This run uses the ASAP7 PDK with modified .lib files. The gates' delay, capacitance and power values were changed, so the results differ from those of the original ASAP7. The other PDK files (.lef, .gds, wire RC) are unchanged.

<file path="config.mk">
export PLATFORM = asap7
export DESIGN_NAME = alu_sequencer
export DESIGN_NICKNAME = d
export VERILOG_FILES = /design/src/rtl/alu_sequencer_pkg.sv /design/src/rtl/alu_seq_decode.sv /design/src/rtl/alu_sequencer.sv
export SDC_FILE = /design/constraint.sdc
export NUM_CORES = 1
export LEC_CHECK = 0
export ABC_CLOCK_PERIOD_IN_PS = 263
export BC_NLDM_LIB_FILES = /design/modified/asap7sc7p5t_AO_RVT_FF_nldm_211120.lib /design/modified/asap7sc7p5t_INVBUF_RVT_FF_nldm_220122.lib /design/modified/asap7sc7p5t_OA_RVT_FF_nldm_211120.lib /design/modified/asap7sc7p5t_SIMPLE_RVT_FF_nldm_211120.lib /design/modified/asap7sc7p5t_SEQ_RVT_FF_nldm_220123.lib
export BUFFER_PORTS_ARGS = -buffer_cell BUFx4_ASAP7_75t_R
export CORE_ASPECT_RATIO = 0.6
export CORE_UTILIZATION = 57
export CORNER = BC
export DETAILED_ROUTE_END_ITERATION = 6
export GPL_TIMING_DRIVEN = 0
export PLACE_DENSITY = 0.82
export SETUP_SLACK_MARGIN = 2.0
export SLEW_MARGIN = 20
export SYNTH_ARGS = -nofsm -noshare
export SYNTH_HDL_FRONTEND = slang
export SYNTH_HIERARCHICAL = 1
export SYNTH_MINIMUM_KEEP_SIZE = 0
export SYNTH_SLANG_ARGS = --single-unit
</file>
<file path="constraint.sdc">
# times in ps, capacitances in fF
create_clock -name clk_i -period 263 [get_ports clk_i]
set_input_delay 65.75 -clock clk_i [delete_from_list [all_inputs] [get_ports clk_i]]
set_output_delay 65.75 -clock clk_i [all_outputs]
set_load 5 [all_outputs]
</file>
<file path="src/rtl/alu_sequencer_pkg.sv">
// Shared definitions for the ALU sequencer: widths, opcode and ALU op-code values,
// FSM state type and decoded control bundle.
package alu_sequencer_pkg;

  localparam int unsigned ALU_DATA_WIDTH = 4;
  localparam int unsigned ALU_OC_WIDTH   = 3;
  localparam int unsigned OP_WIDTH       = 4;
  localparam int unsigned IMM_WIDTH      = 4;
  localparam int unsigned INSTR_WIDTH    = OP_WIDTH + IMM_WIDTH;

  localparam logic [OP_WIDTH-1:0] OP_NOP = 4'b0000;
  localparam logic [OP_WIDTH-1:0] OP_LDA = 4'b0001;
  localparam logic [OP_WIDTH-1:0] OP_LDB = 4'b0010;
  localparam logic [OP_WIDTH-1:0] OP_OUT = 4'b0011;
  localparam logic                OP_ALU_PREFIX = 1'b1;

  localparam logic [ALU_OC_WIDTH-1:0] OC_ZERO = 3'b000;
  localparam logic [ALU_OC_WIDTH-1:0] OC_XOR  = 3'b001;
  localparam logic [ALU_OC_WIDTH-1:0] OC_AND  = 3'b010;
  localparam logic [ALU_OC_WIDTH-1:0] OC_OR   = 3'b011;
  localparam logic [ALU_OC_WIDTH-1:0] OC_ADD  = 3'b100;
  localparam logic [ALU_OC_WIDTH-1:0] OC_SUB  = 3'b110;

  typedef enum logic [1:0] {
    ST_IDLE = 2'd0,
    ST_EXEC = 2'd1,
    ST_RESP = 2'd2
  } seq_state_e;

  typedef struct packed {
    logic wr_acc;
    logic wr_b;
    logic use_alu;
    logic upd_c;
    logic illegal;
  } dec_ctrl_t;

endpackage

</file>
<file path="src/rtl/alu_seq_decode.sv">
// Combinational opcode decode: maps the latched opcode to register-write controls.
module alu_seq_decode
  import alu_sequencer_pkg::*;
(
  input  logic [OP_WIDTH-1:0] op,
  output dec_ctrl_t           ctrl_c
);

  always_comb begin
    ctrl_c = '0;
    if (op[OP_WIDTH-1] == OP_ALU_PREFIX) begin
      ctrl_c.wr_acc  = 1'b1;
      ctrl_c.use_alu = 1'b1;
      // Only arithmetic op-codes (oc[2]=1) produce a meaningful carry
      ctrl_c.upd_c   = op[2];
    end else begin
      case (op)
        OP_NOP, OP_OUT: begin
          ctrl_c = '0;
        end
        OP_LDA: ctrl_c.wr_acc = 1'b1;
        OP_LDB: ctrl_c.wr_b   = 1'b1;
        default: ctrl_c.illegal = 1'b1;
      endcase
    end
  end

endmodule

</file>
<file path="src/rtl/alu_sequencer.sv">
// Instruction sequencer for the 4-bit ALU: holds ACC/B/C/Z, drives the external ALU
// and returns one registered response beat per accepted instruction.
module alu_sequencer
  import alu_sequencer_pkg::*;
#(
  parameter int unsigned DATA_WIDTH = ALU_DATA_WIDTH,
  parameter int unsigned OC_WIDTH   = ALU_OC_WIDTH
) (
  input  logic                   clk_i,
  input  logic                   rst_ni,
  input  logic                   instr_valid_i,
  output logic                   instr_ready_o,
  input  logic [INSTR_WIDTH-1:0] instr_i,
  output logic [DATA_WIDTH-1:0]  alu_a_o,
  output logic [DATA_WIDTH-1:0]  alu_b_o,
  output logic [OC_WIDTH-1:0]    alu_oc_o,
  input  logic [DATA_WIDTH-1:0]  alu_result_i,
  input  logic                   alu_carry_i,
  output logic                   rsp_valid_o,
  input  logic                   rsp_ready_i,
  output logic [DATA_WIDTH-1:0]  rsp_acc_o,
  output logic                   rsp_c_o,
  output logic                   rsp_z_o,
  output logic                   rsp_illegal_o
);

  seq_state_e            state_q, state_d;
  logic [OP_WIDTH-1:0]   op_q, op_d;
  logic [IMM_WIDTH-1:0]  imm_q, imm_d;
  logic [DATA_WIDTH-1:0] acc_q, acc_d;
  logic [DATA_WIDTH-1:0] b_q, b_d;
  logic                  c_q, c_d;
  logic                  z_q, z_d;
  logic                  instr_ready_d;
  logic [OC_WIDTH-1:0]   alu_oc_d;
  logic                  rsp_valid_d;
  logic [DATA_WIDTH-1:0] rsp_acc_d;
  logic                  rsp_c_d;
  logic                  rsp_z_d;
  logic                  rsp_illegal_d;
  dec_ctrl_t             ctrl_c;

  alu_seq_decode u_decode (
    .op     (op_q),
    .ctrl_c (ctrl_c)
  );

  assign alu_a_o = acc_q;
  assign alu_b_o = b_q;

  // State and output registers
  always_ff @(posedge clk_i or negedge rst_ni) begin
    if (!rst_ni) begin
      state_q       <= ST_IDLE;
      op_q          <= '0;
      imm_q         <= '0;
      acc_q         <= '0;
      b_q           <= '0;
      c_q           <= 1'b0;
      z_q           <= 1'b1;
      instr_ready_o <= 1'b1;
      alu_oc_o      <= '0;
      rsp_valid_o   <= 1'b0;
      rsp_acc_o     <= '0;
      rsp_c_o       <= 1'b0;
      rsp_z_o       <= 1'b1;
      rsp_illegal_o <= 1'b0;
    end else begin
      state_q       <= state_d;
      op_q          <= op_d;
      imm_q         <= imm_d;
      acc_q         <= acc_d;
      b_q           <= b_d;
      c_q           <= c_d;
      z_q           <= z_d;
      instr_ready_o <= instr_ready_d;
      alu_oc_o      <= alu_oc_d;
      rsp_valid_o   <= rsp_valid_d;
      rsp_acc_o     <= rsp_acc_d;
      rsp_c_o       <= rsp_c_d;
      rsp_z_o       <= rsp_z_d;
      rsp_illegal_o <= rsp_illegal_d;
    end
  end

  // Next-state and next-output logic
  always_comb begin
    state_d       = state_q;
    op_d          = op_q;
    imm_d         = imm_q;
    acc_d         = acc_q;
    b_d           = b_q;
    c_d           = c_q;
    z_d           = z_q;
    instr_ready_d = instr_ready_o;
    alu_oc_d      = '0;
    rsp_valid_d   = rsp_valid_o;
    rsp_acc_d     = rsp_acc_o;
    rsp_c_d       = rsp_c_o;
    rsp_z_d       = rsp_z_o;
    rsp_illegal_d = rsp_illegal_o;

    case (state_q)
      ST_IDLE: begin
        if (instr_valid_i && instr_ready_o) begin
          op_d          = instr_i[INSTR_WIDTH-1:IMM_WIDTH];
          imm_d         = instr_i[IMM_WIDTH-1:0];
          instr_ready_d = 1'b0;
          state_d       = ST_EXEC;
          // Registered so the op-code is on the ALU for the whole EXEC cycle
          if (instr_i[INSTR_WIDTH-1] == OP_ALU_PREFIX) begin
            alu_oc_d = OC_WIDTH'(instr_i[IMM_WIDTH+2:IMM_WIDTH]);
          end
        end
      end
      ST_EXEC: begin
        if (ctrl_c.wr_acc) begin
          acc_d = ctrl_c.use_alu ? alu_result_i : DATA_WIDTH'(imm_q);
          z_d   = (acc_d == '0);
        end
        if (ctrl_c.wr_b) begin
          b_d = DATA_WIDTH'(imm_q);
        end
        if (ctrl_c.upd_c) begin
          c_d = alu_carry_i;
        end
        rsp_valid_d   = 1'b1;
        rsp_acc_d     = acc_d;
        rsp_c_d       = c_d;
        rsp_z_d       = z_d;
        rsp_illegal_d = ctrl_c.illegal;
        state_d       = ST_RESP;
      end
      ST_RESP: begin
        if (rsp_ready_i) begin
          rsp_valid_d   = 1'b0;
          instr_ready_d = 1'b1;
          state_d       = ST_IDLE;
        end
      end
      default: begin
        state_d       = ST_IDLE;
        instr_ready_d = 1'b1;
        rsp_valid_d   = 1'b0;
      end
    endcase
  end

endmodule

</file>
<file path="asap7_excerpts/config.mk">
# From asap7/config.mk (excerpt)
# The design's config.mk overrides what is set with ?=.
export DONT_USE_CELLS          = *x1p*_ASAP7* *xp*_ASAP7*
export DONT_USE_CELLS          += SDF* ICG*
export IO_PLACER_H             ?= M4
export IO_PLACER_V             ?= M5
export PLACE_DENSITY ?= 0.60
export MIN_ROUTING_LAYER       ?= M2
export MIN_CLK_ROUTING_LAYER   ?= M4
export MAX_ROUTING_LAYER       ?= M7
</file>
<file path="asap7_excerpts/tech.lef">
# From asap7/lef/asap7_tech_1x_201209.lef (excerpt)
LAYER M1
  TYPE ROUTING ;
  DIRECTION VERTICAL ;
  PITCH 0.036 ;
  WIDTH 0.018 ;
END M1
LAYER M2
  TYPE ROUTING ;
  DIRECTION HORIZONTAL ;
  WIDTH 0.018 ;
  PITCH 0.045 0.036 ;
END M2
LAYER M3
  TYPE ROUTING ;
  DIRECTION VERTICAL ;
  PITCH 0.036 ;
  WIDTH 0.018 ;
END M3
LAYER M4
  TYPE ROUTING ;
  DIRECTION HORIZONTAL ;
  PITCH 0.048 ;
  WIDTH 0.024 ;
END M4
LAYER M5
  TYPE ROUTING ;
  DIRECTION VERTICAL ;
  PITCH 0.048 ;
  WIDTH 0.024 ;
END M5
LAYER M6
  TYPE ROUTING ;
  DIRECTION HORIZONTAL ;
  PITCH 0.064 ;
  WIDTH 0.032 ;
END M6
LAYER M7
  TYPE ROUTING ;
  DIRECTION VERTICAL ;
  PITCH 0.064 ;
  WIDTH 0.032 ;
  TYPE ROUTING ;
  DIRECTION VERTICAL ;
END M7
# From asap7/lef/asap7sc7p5t_28_R_1x_220121a.lef (excerpt)
SITE asap7sc7p5t
  CLASS CORE ;
  SIZE 0.054 BY 0.270 ;
END asap7sc7p5t
</file>
<file path="asap7_excerpts/setRC.tcl">
# From asap7/setRC.tcl (excerpt)
# Resistance in kohm and capacitance in fF, per um of wire. Final timing uses extracted values instead.
set_layer_rc -layer M2 -resistance 4.62311E-02 -capacitance 1.84542E-01
set_layer_rc -layer M3 -resistance 3.63251E-02 -capacitance 1.53955E-01
set_layer_rc -layer M4 -resistance 2.03083E-02 -capacitance 1.89434E-01
set_layer_rc -layer M5 -resistance 1.93005E-02 -capacitance 1.71593E-01
set_layer_rc -layer M6 -resistance 1.18619E-02 -capacitance 1.76146E-01
set_layer_rc -layer M7 -resistance 1.25311E-02 -capacitance 1.47030E-01
set_wire_rc -signal -resistance 3.23151E-02 -capacitance 1.73323E-01
set_wire_rc -clock -resistance 5.13971E-02 -capacitance 1.44549E-01
</file>
<file path="asap7_excerpts/modified/cells.lib">
/* Modified .lib (not the original ASAP7 values) */
/* An excerpt, not the whole library; the values are the modified ones that the flow read. It holds,
   for a selection of cell families, the type with the most instances after synthesis of run 1. It
   also covers part of the worst setup path after synthesis of run 1. Delay tables are given for
   some arcs of that path, cut to the rows and columns near its slews and loads. Further tables are
   examples, with their first few index points only. All files have the units and conditions of the
   first. Everything else is left out. */
/* /design/modified/asap7sc7p5t_AO_RVT_FF_nldm_211120.lib (modified) */
library (asap7sc7p5t_AO_RVT_FF_nldm_211120) {
  delay_model : table_lookup;
  capacitive_load_unit (1,ff);
  leakage_power_unit : "1pW";
  time_unit : "1ps";
  voltage_unit : "1V";
  nom_voltage : 0.77;
  lu_table_template (delay_template_7x7_x1) {
    variable_1 : input_net_transition;
    variable_2 : total_output_net_capacitance;
  }
  power_lut_template (power_template_7x7_x1) {
    variable_1 : input_transition_time;
    variable_2 : total_output_net_capacitance;
  }
  cell (AO21x1_ASAP7_75t_R) {
    area : 0.08748;
    leakage_power () {
      value : 199.297;
    }
    pin (Y) {
      direction : output;
      function : "(A1 * A2) + (B)";
      max_capacitance : 46.08;
      timing () {
        related_pin : "A1";
        timing_sense : positive_unate;
        timing_type : combinational;
        cell_rise (delay_template_7x7_x1) {
          index_1 ("5, 10, 20");
          index_2 ("0.72, 1.44, 2.88");
          values ( \
            "10.3366, 12.2435, 15.659", \
            "11.0726, 12.9826, 16.3936", \
            "12.2912, 14.2362, 17.6834" \
          );
        }
      }
      internal_power () {
        related_pin : "B";
        when : "(!A1 * !A2)";
        rise_power (power_template_7x7_x1) {
          index_1 ("5, 10");
          index_2 ("0.72, 1.44, 2.88");
          values ( \
            "0.219231, 0.229544, 0.238489", \
            "0.208704, 0.217191, 0.226449" \
          );
        }
      }
    }
    pin (A1) {
      direction : input;
      capacitance : 0.595208;
      rise_capacitance : 0.595208;
      fall_capacitance : 0.587133;
    }
    pin (A2) {
      direction : input;
      capacitance : 0.608806;
      rise_capacitance : 0.608806;
      fall_capacitance : 0.608641;
    }
    pin (B) {
      direction : input;
      capacitance : 0.609084;
      rise_capacitance : 0.601745;
      fall_capacitance : 0.609084;
    }
  }
}
/* /design/modified/asap7sc7p5t_INVBUF_RVT_FF_nldm_220122.lib (modified) */
library (asap7sc7p5t_INVBUF_RVT_FF_nldm_211120) {
  lu_table_template (delay_template_7x7_x1) {
    variable_1 : input_net_transition;
    variable_2 : total_output_net_capacitance;
  }
  power_lut_template (power_template_7x7_x1) {
    variable_1 : input_transition_time;
    variable_2 : total_output_net_capacitance;
  }
  cell (BUFx2_ASAP7_75t_R) {
    area : 0.0729;
    leakage_power () {
      value : 152.213;
    }
    pin (Y) {
      direction : output;
      function : "A";
      max_capacitance : 92.16;
      timing () {
        related_pin : "A";
        timing_sense : positive_unate;
        timing_type : combinational;
        cell_rise (delay_template_7x7_x1) {
          index_1 ("10, 20, 40");
          index_2 ("1.44, 2.88, 5.76, 11.52");
          values ( \
            "6.9, 8.00731, 9.97704, 13.7012", \
            "8.2117, 9.3121, 11.2768, 15.0004", \
            "9.9925, 11.1283, 13.0995, 16.8587" \
          );
        }
      }
    }
    pin (A) {
      direction : input;
      capacitance : 0.842481;
      rise_capacitance : 0.842481;
      fall_capacitance : 0.841991;
    }
  }
  cell (INVx1_ASAP7_75t_R) {
    area : 0.04374;
    leakage_power () {
      value : 79.5835;
    }
    pin (Y) {
      direction : output;
      function : "!A";
      max_capacitance : 46.08;
      timing () {
        related_pin : "A";
        timing_sense : negative_unate;
        timing_type : combinational;
        cell_rise (delay_template_7x7_x1) {
          index_1 ("5, 10, 20, 40");
          index_2 ("5.76, 11.52");
          values ( \
            "14.984, 27.2249", \
            "16.3521, 28.5683", \
            "19.1791, 31.3565", \
            "24.793, 37.1634" \
          );
        }
      }
      internal_power () {
        related_pin : "A";
        rise_power (power_template_7x7_x1) {
          index_1 ("5, 10, 20");
          index_2 ("0.72, 1.44, 2.88");
          values ( \
            "0.257588, 0.265292, 0.271613", \
            "0.248013, 0.25265, 0.257342", \
            "0.251358, 0.253169, 0.254681" \
          );
        }
      }
    }
    pin (A) {
      direction : input;
      capacitance : 0.799948;
      rise_capacitance : 0.799903;
      fall_capacitance : 0.799948;
    }
  }
}
/* /design/modified/asap7sc7p5t_OA_RVT_FF_nldm_211120.lib (modified) */
library (asap7sc7p5t_OA_RVT_FF_nldm_211120) {
  lu_table_template (delay_template_7x7_x1) {
    variable_1 : input_net_transition;
    variable_2 : total_output_net_capacitance;
  }
  cell (OA211x2_ASAP7_75t_R) {
    area : 0.11664;
    leakage_power () {
      value : 254.898;
    }
    pin (Y) {
      direction : output;
      function : "(A1 * B * C) + (A2 * B * C)";
      max_capacitance : 92.16;
      timing () {
        related_pin : "A1";
        timing_sense : positive_unate;
        timing_type : combinational;
        cell_rise (delay_template_7x7_x1) {
          index_1 ("5, 10");
          index_2 ("1.44, 2.88, 5.76");
          values ( \
            "13.7449, 15.7929, 19.1754", \
            "14.7529, 16.7329, 20.1317" \
          );
        }
      }
    }
    pin (A1) {
      direction : input;
      capacitance : 0.703516;
      rise_capacitance : 0.697631;
      fall_capacitance : 0.703516;
    }
    pin (A2) {
      direction : input;
      capacitance : 0.741545;
      rise_capacitance : 0.741087;
      fall_capacitance : 0.741545;
    }
    pin (B) {
      direction : input;
      capacitance : 0.568122;
      rise_capacitance : 0.568122;
      fall_capacitance : 0.559378;
    }
    pin (C) {
      direction : input;
      capacitance : 0.581439;
      rise_capacitance : 0.581439;
      fall_capacitance : 0.570885;
    }
  }
}
/* /design/modified/asap7sc7p5t_SIMPLE_RVT_FF_nldm_211120.lib (modified) */
library (asap7sc7p5t_SIMPLE_RVT_FF_nldm_250407) {
  lu_table_template (delay_template_7x7) {
    variable_1 : input_net_transition;
    variable_2 : total_output_net_capacitance;
  }
  cell (AND3x1_ASAP7_75t_R) {
    area : 0.08748;
    cell_leakage_power : 96.7234;
    leakage_power () {
      value : 96.7234;
    }
    pin (Y) {
      direction : output;
      function : "(A * B * C)";
      max_capacitance : 46.08;
      timing () {
        related_pin : "A";
        timing_sense : positive_unate;
        timing_type : combinational;
        cell_rise (delay_template_7x7) {
          index_1 ("5, 10");
          index_2 ("0.72, 1.44, 2.88");
          values ( \
            "9.29995, 10.8114, 13.3924", \
            "10.0414, 11.5444, 14.1214" \
          );
        }
      }
    }
    pin (A) {
      direction : input;
      capacitance : 0.797053;
      rise_capacitance : 0.795955;
      fall_capacitance : 0.797053;
    }
    pin (B) {
      direction : input;
      capacitance : 0.747185;
      rise_capacitance : 0.747185;
      fall_capacitance : 0.733557;
    }
    pin (C) {
      direction : input;
      capacitance : 0.787409;
      rise_capacitance : 0.787409;
      fall_capacitance : 0.772843;
    }
  }
  cell (NAND2x1_ASAP7_75t_R) {
    area : 0.08748;
    cell_leakage_power : 115.376;
    leakage_power () {
      value : 115.376;
    }
    pin (Y) {
      direction : output;
      function : "(!A) + (!B)";
      max_capacitance : 46.08;
      timing () {
        related_pin : "A";
        timing_sense : negative_unate;
        timing_type : combinational;
        cell_rise (delay_template_7x7) {
          index_1 ("5, 10");
          index_2 ("0.72, 1.44, 2.88");
          values ( \
            "6.1264, 7.70819, 10.7829", \
            "7.42124, 9.01248, 12.1082" \
          );
        }
      }
    }
    pin (A) {
      direction : input;
      capacitance : 1.26241;
      rise_capacitance : 1.26241;
      fall_capacitance : 1.22301;
    }
    pin (B) {
      direction : input;
      capacitance : 1.26424;
      rise_capacitance : 1.26236;
      fall_capacitance : 1.26424;
    }
  }
  cell (NOR2x1_ASAP7_75t_R) {
    area : 0.08748;
    cell_leakage_power : 62.8459;
    leakage_power () {
      value : 62.8459;
    }
    pin (Y) {
      direction : output;
      function : "(!A * !B)";
      max_capacitance : 46.08;
      timing () {
        related_pin : "A";
        timing_sense : negative_unate;
        timing_type : combinational;
        cell_rise (delay_template_7x7) {
          index_1 ("5, 10, 20");
          index_2 ("0.72, 1.44, 2.88");
          values ( \
            "4.25595, 5.44087, 7.75843", \
            "5.02041, 6.24315, 8.57231", \
            "6.00528, 7.46313, 10.0512" \
          );
        }
      }
    }
    pin (A) {
      direction : input;
      capacitance : 1.1766;
      rise_capacitance : 1.13697;
      fall_capacitance : 1.1766;
    }
    pin (B) {
      direction : input;
      capacitance : 1.19253;
      rise_capacitance : 1.19253;
      fall_capacitance : 1.19041;
    }
  }
  cell (TIEHIx1_ASAP7_75t_R) {
    area : 0.04374;
    cell_leakage_power : 1.30592;
    leakage_power () {
      value : 1.30592;
    }
    pin (H) {
      direction : output;
      function : "1";
    }
  }
}
/* /design/modified/asap7sc7p5t_SEQ_RVT_FF_nldm_220123.lib (modified) */
library (asap7sc7p5t_SEQ_RVT_FF_nldm_220123) {
  lu_table_template (delay_template_7x7) {
    variable_1 : input_net_transition;
    variable_2 : total_output_net_capacitance;
  }
  power_lut_template (passive_power_template_7x1) {
    variable_1 : input_transition_time;
  }
  cell (DFFASRHQNx1_ASAP7_75t_R) {
    area : 0.37908;
    leakage_power () {
      value : 299.353;
    }
    pin (QN) {
      direction : output;
      function : "IQN";
      max_capacitance : 46.08;
      timing () {
        related_pin : "CLK";
        timing_sense : non_unate;
        timing_type : rising_edge;
        cell_fall (delay_template_7x7) {
          index_1 ("5, 10, 20");
          index_2 ("1.44, 2.88");
          values ( \
            "26.6909, 30.8594", \
            "27.7054, 31.8744", \
            "29.5508, 33.7254" \
          );
        }
      }
    }
    pin (CLK) {
      direction : input;
      capacitance : 0.72957;
      rise_capacitance : 0.72957;
      fall_capacitance : 0.729289;
      internal_power () {
        when : "(!D * !RESETN * !SETN * !QN)";
        rise_power (passive_power_template_7x1) {
          index_1 ("5, 10, 20");
          values ( \
            "0.38802, 0.382406, 0.376968" \
          );
        }
      }
    }
    pin (D) {
      direction : input;
      capacitance : 0.903972;
      rise_capacitance : 0.903972;
      fall_capacitance : 0.899741;
    }
    pin (RESETN) {
      direction : input;
      capacitance : 1.16422;
      rise_capacitance : 1.16422;
      fall_capacitance : 1.16044;
    }
    pin (SETN) {
      direction : input;
      capacitance : 1.68847;
      rise_capacitance : 1.68506;
      fall_capacitance : 1.68847;
    }
    ff (IQN,IQNN) {
      clear : "!SETN";
      clocked_on : "CLK";
      next_state : "!D";
      preset : "!RESETN";
    }
  }
}
</file>
The following results are with the modified .lib, not the original.
### The excerpt's cells in the synthesized netlist of run 1

Instances and area
* DFFASRHQNx1: number 26, total area 9.856 µm²
* INVx1: number 25, total area 1.094 µm²
* AO21x1: number 13, total area 1.137 µm²
* NOR2x1: number 10, total area 0.875 µm²
* AND3x1: number 9, total area 0.787 µm²
* NAND2x1: number 8, total area 0.700 µm²
* BUFx2: number 7, total area 0.510 µm²
* OA211x2: number 3, total area 0.350 µm²
* TIEHIx1: number 1, total area 0.044 µm²
* types not in the excerpt (11): number 26, total area 2.741 µm²
* total: number 128, total area 18.094 µm²

### Worst setup path after synthesis of run 1, arc by arc

OpenSTA, ideal clock, no wires.

* path kind: flip-flop to output port
* launch clock arrival: 0.0 ps

Arcs
* DFFASRHQNx1: pins CLK->QN, edges rise->fall, slew at the input 0.0 ps, output load 1.99 fF, cell delay 27.3 ps
* INVx1: pins A->Y, edges fall->rise, slew at the input 14.5 ps, output load 5.84 fF, cell delay 17.8 ps
* BUFx2: pins A->Y, edges rise->rise, slew at the input 29.8 ps, output load 5.00 fF, cell delay 11.7 ps

* arrival time: 56.7 ps
* required time: 197.3 ps
* path slack: 140.5 ps

The following results are with the modified .lib, not the original.
==> flow_metrics.tcl, run 1 <==
set metrics [dict create \
    outcome "finished, final reports clean" \
    switching_share 0.375 \
    num_antenna_cells 0 \
    power.leakage_uw 0.0211 \
    slew_violations 0 \
    drtAntennaViolNets 0 \
    areaGrowthSynthToFinish_pct 32.9 \
    grt_max_degree 27 \
    postCtsHoldBufs 0 \
    cts_buffers 3 \
    clk_latency_ps 21 \
    portBuffers 36 \
    synth_top_area_cell "DFFASRHQNx1" \
    tightest_slew_ps 42.2 \
    grt_setup_unrepaired "no" \
    worstPathArrival_ps 79 \
    maxCapViolations 0 \
    ir_drop_mv 7.21 \
    yosys.area_share.simple 0.168 \
    die_x_um 9.27 \
    cts.sinks 26 \
    cts_resized 0 \
    synth-compound-area-share 0.172 \
    slew_headroom 0.868 \
    grt.overflow.total 0 \
    rows 15 \
    syn-cell-area_um2 18.1 \
    design.core.area_um2 29.3 \
    dr.max_layer_used "M5" \
    grtUsageTotal 0.0701 \
    setup_violations 0 \
    totalNegativeSetupSlack_ps 0 \
    ys_top_cells_by_area "DFFASRHQNx1 54%, AO21x1 6.3%, INVx1 6.0%" \
    finClkSkew_ps 2.90 \
    dp_hpwl_um 263 \
    path_class "reg2out" \
    cts_root_buf "BUFx2" \
    dieArea_um2 59.0 \
    period_needed_ps 145 \
    synth_top_area_frac 0.545 \
    synth-xor-area-share 0 \
    pwr_density_cell_nw_per_um2 32000 \
    synth.avg_cell_area_um2 0.141 \
    internal-power_uw 481 \
    worst-path-max-fanout 2 \
    max_freq_ghz 6.91 \
    drt_iter0_drc 6 \
    clkPwrFrac 0.115 \
    drive_above_1_share 0.347 \
    nNetsFinal 211 \
    hp-class "reg2reg" \
    grt_pass1_wl_um 531 \
    clk_path_buf_depth 2 \
    globalplace.congestion 0.513 \
    first_pass_iters 2 \
    vias 1321 \
    routed_wl_um 313 \
    grt_pass1_vias 1227 \
    timing_hold_violations_final 0 \
    yosysWarnings 33 \
    route.m3.wl_um 150 \
    seq_power_share 0.356 \
    ys_seq_area_frac 0.545 \
    cts_setup_buffers 0 \
    wire_per_inst_um 1.40 \
    synth_fa_ha_area_frac 0 \
    start_kind "register" \
    wl_m2_um 112 \
    ios 37 \
    initial_utilization 0.617 \
    synth_cell_types 20 \
    min_period_over_period 0.550 \
    htreeDepth 1 \
    cp.required_ps 197 \
    drc 0 \
    netSwitchingPower_uw 288 \
    synth_comb_area_leader "compound AO/OA/AOI/OAI gates" \
    syn_inst 128 \
    p_comb_frac 0.529 \
    synth-seq-cells 26 \
    wl_m4_um 37 \
    clk_pin_slew_ps 22 \
    cp-end-kind "output port" \
    whs_ps 27.2 \
    cts_tree "built" \
    p_total_uw 769 \
    viasPerCell 5.92 \
    die_y_um 6.36 \
]
logic make-up after synthesis:
family | count (synthesis)
other | 1
AND/OR/NAND/NOR | 34
AO/OA/AOI/OAI | 29
buffers and inverters | 38
flip-flops | 26
power by group through the flow:
stage / clock network (uW) / registers (uW) / logic (uW)
3_3_place_gp: 0 / 278 / 403
4_1_cts: 88.3 / 274 / 408
6_report: 88.4 / 274 / 407
2_1_floorplan: 0 / 273 / 291
5_1_grt: 92.4 / 277 / 420
3_5_place_dp: 0 / 278 / 407
metal layers:
| layer | GRT usage | vias to the layer above |
|---|---|---|
| M7 | 0 | - |
| M2 | 0.156 | 691 |
| M6 | 0 | 0 |
| M3 | 0.133 | 111 |
| M5 | 0.0213 | 0 |
| M1 | - | 500 |
| M4 | 0.0350 | 19 |
worst paths after layout:
check,cells past startpoint,slack (ps),from,end
max in group asynchronous,1,195,rst_ni,z_q
worst max register to register,5,138,op_q[3],z_q
worst min-delay path,1,27,alu_a_o[3],alu_a_o[3]
worst min register to register,1,27,alu_a_o[3],alu_a_o[3]
worst max-delay path,3,118,alu_a_o[2],rsp_acc_o[2]
min in group asynchronous,1,42,rst_ni,rsp_valid_o
area by class of cell:
type	count	area, um2
flip-flops and latches	26	9.86
multi-input cells	63	6.17
fillers	151	5.26
repair buffers	36	3.67
inverters	29	1.34
tie cells	26	1.14
well taps	30	0.875
plain buffers	9	0.685
clock buffers	3	0.219
clock inverters	1	0.0875
synthesized netlist by cell type:
master / count
AND2x2: 4
OA22x2: 1
INVx1: 25
AND3x2: 1
BUFx3: 2
DFFASRHQNx1: 26
AO21x1: 13
AND4x2: 2
OA211x2: 3
AO31x2: 1
OA21x2: 2
INVx2: 3
AND3x1: 9
NOR2x1: 10
NAND2x1: 8
INVx3: 1
AOI21x1: 7
TIEHIx1: 1
AO32x1: 2
BUFx2: 7
critical path, cell delays in order (launching register included):
cell	delay, ps
DFFASRHQNx1	32
INVx1	10
BUFx2	7
BUFx4	9
metrics by stage:
| step | area, um2 | worst slack [ps] | std cells | utilization |
|---|---|---|---|---|
| 4_1_cts | 24.0 | 119 | 223 | 0.820 |
| 6_report | 24.0 | 118 | 223 | 0.820 |
| 3_5_place_dp | 23.7 | 139 | 219 | 0.810 |
| 2_1_floorplan | 19.2 | 141 | 153 | - |
| 5_1_grt | 24.0 | 116 | 223 | 0.820 |
| 3_3_place_gp | 23.7 | 140 | 219 | 0.810 |
cell usage in the layout (no fill, tap or decap), drive strengths merged:
cell type / Yosys / routed
AO21: 13 / 13
TIEHI: 1 / 26
INV: 29 / 30
OA22: 1 / 1
NOR2: 10 / 10
AO32: 2 / 2
BUF: 9 / 48
AND2: 4 / 4
AND4: 2 / 2
OA21: 2 / 2
DFFASRHQN: 26 / 26
AND3: 10 / 10
OA211: 3 / 3
NAND2: 8 / 8
AOI21: 7 / 7
AO31: 1 / 1
registers in the layout, indices dropped and copies added (netlist names):
register and cells:
alu_a_o 4, alu_b_o 4, alu_oc_o 3, c_q 1
imm_q 4, instr_ready_o 1, op_q 4, rsp_illegal_o 1
rsp_valid_o 1, state_q 2, z_q 1
No activity file was read; power rests on OpenSTA's default activity.
==> inputs of run 2 (changes only) <==
--- a/config.mk
+++ b/config.mk
@@ -5,15 +5,15 @@
 export SDC_FILE = /design/constraint.sdc
 export NUM_CORES = 1
 export LEC_CHECK = 0
-export ABC_CLOCK_PERIOD_IN_PS = 263
+export ABC_CLOCK_PERIOD_IN_PS = 140
 export BC_NLDM_LIB_FILES = /design/modified/asap7sc7p5t_AO_RVT_FF_nldm_211120.lib /design/modified/asap7sc7p5t_INVBUF_RVT_FF_nldm_220122.lib /design/modified/asap7sc7p5t_OA_RVT_FF_nldm_211120.lib /design/modified/asap7sc7p5t_SIMPLE_RVT_FF_nldm_211120.lib /design/modified/asap7sc7p5t_SEQ_RVT_FF_nldm_220123.lib
 export BUFFER_PORTS_ARGS = -buffer_cell BUFx4_ASAP7_75t_R
 export CORE_ASPECT_RATIO = 0.6
-export CORE_UTILIZATION = 57
+export CORE_UTILIZATION = 53
 export CORNER = BC
 export DETAILED_ROUTE_END_ITERATION = 6
 export GPL_TIMING_DRIVEN = 0
-export PLACE_DENSITY = 0.82
+export PLACE_DENSITY = 0.77
 export SETUP_SLACK_MARGIN = 2.0
 export SLEW_MARGIN = 20
 export SYNTH_ARGS = -nofsm -noshare
==> constraint.sdc (replaced) <==
# times in ps, capacitances in fF
create_clock -name clk_i -period 140 [get_ports clk_i]
set_input_delay 35 -clock clk_i [delete_from_list [all_inputs] [get_ports clk_i]]
set_output_delay 35 -clock clk_i [all_outputs]
set_load 5 [all_outputs]
The following results are with the modified .lib, not the original.
==> flow_metrics.tcl, run 2 (same netlist as run 1, synthesis figures left out) <==
set metrics [dict create \
    outcome "finished, final reports clean" \
    grt_pass1_vias 1211 \
    slew_violations 0 \
    drc 0 \
    numPlacedInstances 221 \
    initial_utilization 0.558 \
    final_area_um2 24.1 \
    die_x_um 9.54 \
    post-route-util 0.743 \
    p_comb_frac 0.528 \
    grtUsageTotal 0.0682 \
    portBuffers 36 \
    internal-power_uw 903 \
    wire_per_inst_um 1.36 \
    setup_violations 0 \
    postCtsHoldBufs 0 \
    start_kind "register" \
    worst-path-max-fanout 5 \
    grt.overflow.total 0 \
    fin_ws_ps 18.3 \
    final-instance-count-excl-fill 225 \
    drtAntennaViolNets 0 \
    path_class "reg2reg" \
    globalplace.congestion 0.518 \
    clk_latency_ps 21 \
    clk_path_buf_depth 2 \
    dp_hpwl_um 251 \
    ir_drop_mv 13.9 \
    seq_power_share 0.357 \
    cp-end-kind "register" \
    busiest_layer "M2" \
    areaGrowthSynthToFinish_pct 33.2 \
    drt_iter0_drc 21 \
    maxCapViolations 0 \
    place_area_um2 23.8 \
    worstPathArrival_ps 135 \
    clk_pin_slew_ps 22 \
    grt_max_degree 27 \
    vias 1218 \
    drive_above_1_share 0.347 \
    cts_tree "built" \
    critPathTopFamily "compound AO/OA/AOI/OAI gates" \
    tightest_slew_ps 42.0 \
    hp-class "in2async" \
    grt_setup_unrepaired "no" \
    cp_slowest_stage_delay_ps 32 \
    period_needed_ps 122 \
    clkPwrFrac 0.114 \
    dieArea_um2 62.3 \
    cts_setup_buffers 0 \
    first_pass_iters 2 \
    cts.sinks 26 \
    slew_headroom 0.869 \
    grt_util_m4 0.0349 \
    grtUsagem2 0.146 \
    cpMaxStageDelayCell "DFFASRHQNx1" \
    design.core.area_um2 32.4 \
    num_antenna_cells 0 \
    power.leakage_uw 0.0211 \
    worst-path-buf-inv 1 \
    nNetsFinal 211 \
    routed_wl_um 305 \
    place_ws_ps 19.8 \
    switching_share 0.373 \
    layout_commonest_cell "BUFx4" \
    finClkSkew_ps 2.95 \
    cp.required_ps 153 \
    grt_pass1_wl_um 531 \
    timing_hold_violations_final 0 \
    grt_use_m3 0.126 \
    die_y_um 6.53 \
    max_freq_ghz 8.22 \
    netSwitchingPower_uw 536 \
    pwr_density_cell_nw_per_um2 59700 \
    cts_resized 0 \
    rows 16 \
    cts_root_buf "BUFx2" \
    htreeDepth 1 \
    final_cell_mix "36 x BUFx4, 26 x DFFASRHQNx1, 26 x TIEHIx1" \
    min_period_over_period 0.869 \
    ios 37 \
    viasPerCell 5.41 \
    path_cells "INVx1, AO31x2, AND3x2, OA211x2, AO32x1" \
    totalNegativeSetupSlack_ps 0 \
    cts_buffers 3 \
]
run 2: path summary, 6_finish.rpt:
kind                            start          end  slack (ps)  cells past startpoint
min in group clk_i         instr_i[4]  alu_oc_o[0]          19                      2
setup / recovery              op_q[3]          z_q          18                      5
setup reg to reg              op_q[3]          z_q          18                      5
hold reg to reg            alu_a_o[3]   alu_a_o[3]          27                      1
hold / removal                 rst_ni  rsp_valid_o          13                      1
max in group asynchronous      rst_ni          z_q         101                      1
run 2: cell type report:
class | count | area, um2
Clock buffer | 3 | 0.219
Clock inverter | 1 | 0.0875
Fill cell | 175 | 8.33
Tap cell | 32 | 0.933
Buffer | 9 | 0.685
Sequential cell | 26 | 9.86
Tie cell | 26 | 1.14
Inverter | 29 | 1.34
Multi-Input combinational cell | 63 | 6.17
Timing Repair Buffer | 36 | 3.67
run 2: worst register-to-register path, stage delays in order, from the launching register on:
cell         delay [ps]
DFFASRHQNx1          32
INVx1                15
AO31x2               21
AND3x2               16
OA211x2              16
AO32x1               16
run 2: per-stage QoR:
| step | total power (uW) | hold slack (ps) |
|---|---|---|
| 2_1_floorplan | 1060 | 18.0 |
| 3_3_place_gp | 1280 | 27.3 |
| 3_5_place_dp | 1290 | 27.6 |
| 4_1_cts | 1450 | 15.1 |
| 5_1_grt | 1480 | 14.4 |
| 6_report | 1440 | 12.5 |
run 2: power by group through the flow:
stage                     clock network [uW]  logic (uW)  registers [uW]
after floorplan                            0         546             512
after global placement                     0         758             522
after detailed placement                   0         764             524
after CTS                                165         765             516
after global routing                     175         786             520
final                                    164         761             515
run 2: routing by layer:
metal	routed length (um)	vias to the layer above	share of wire
M7	0	-	0
M6	0	0	0
M5	20	0	0.066
M4	32	24	0.10
M3	137	64	0.45
M2	115	630	0.38
M1	-	500	-
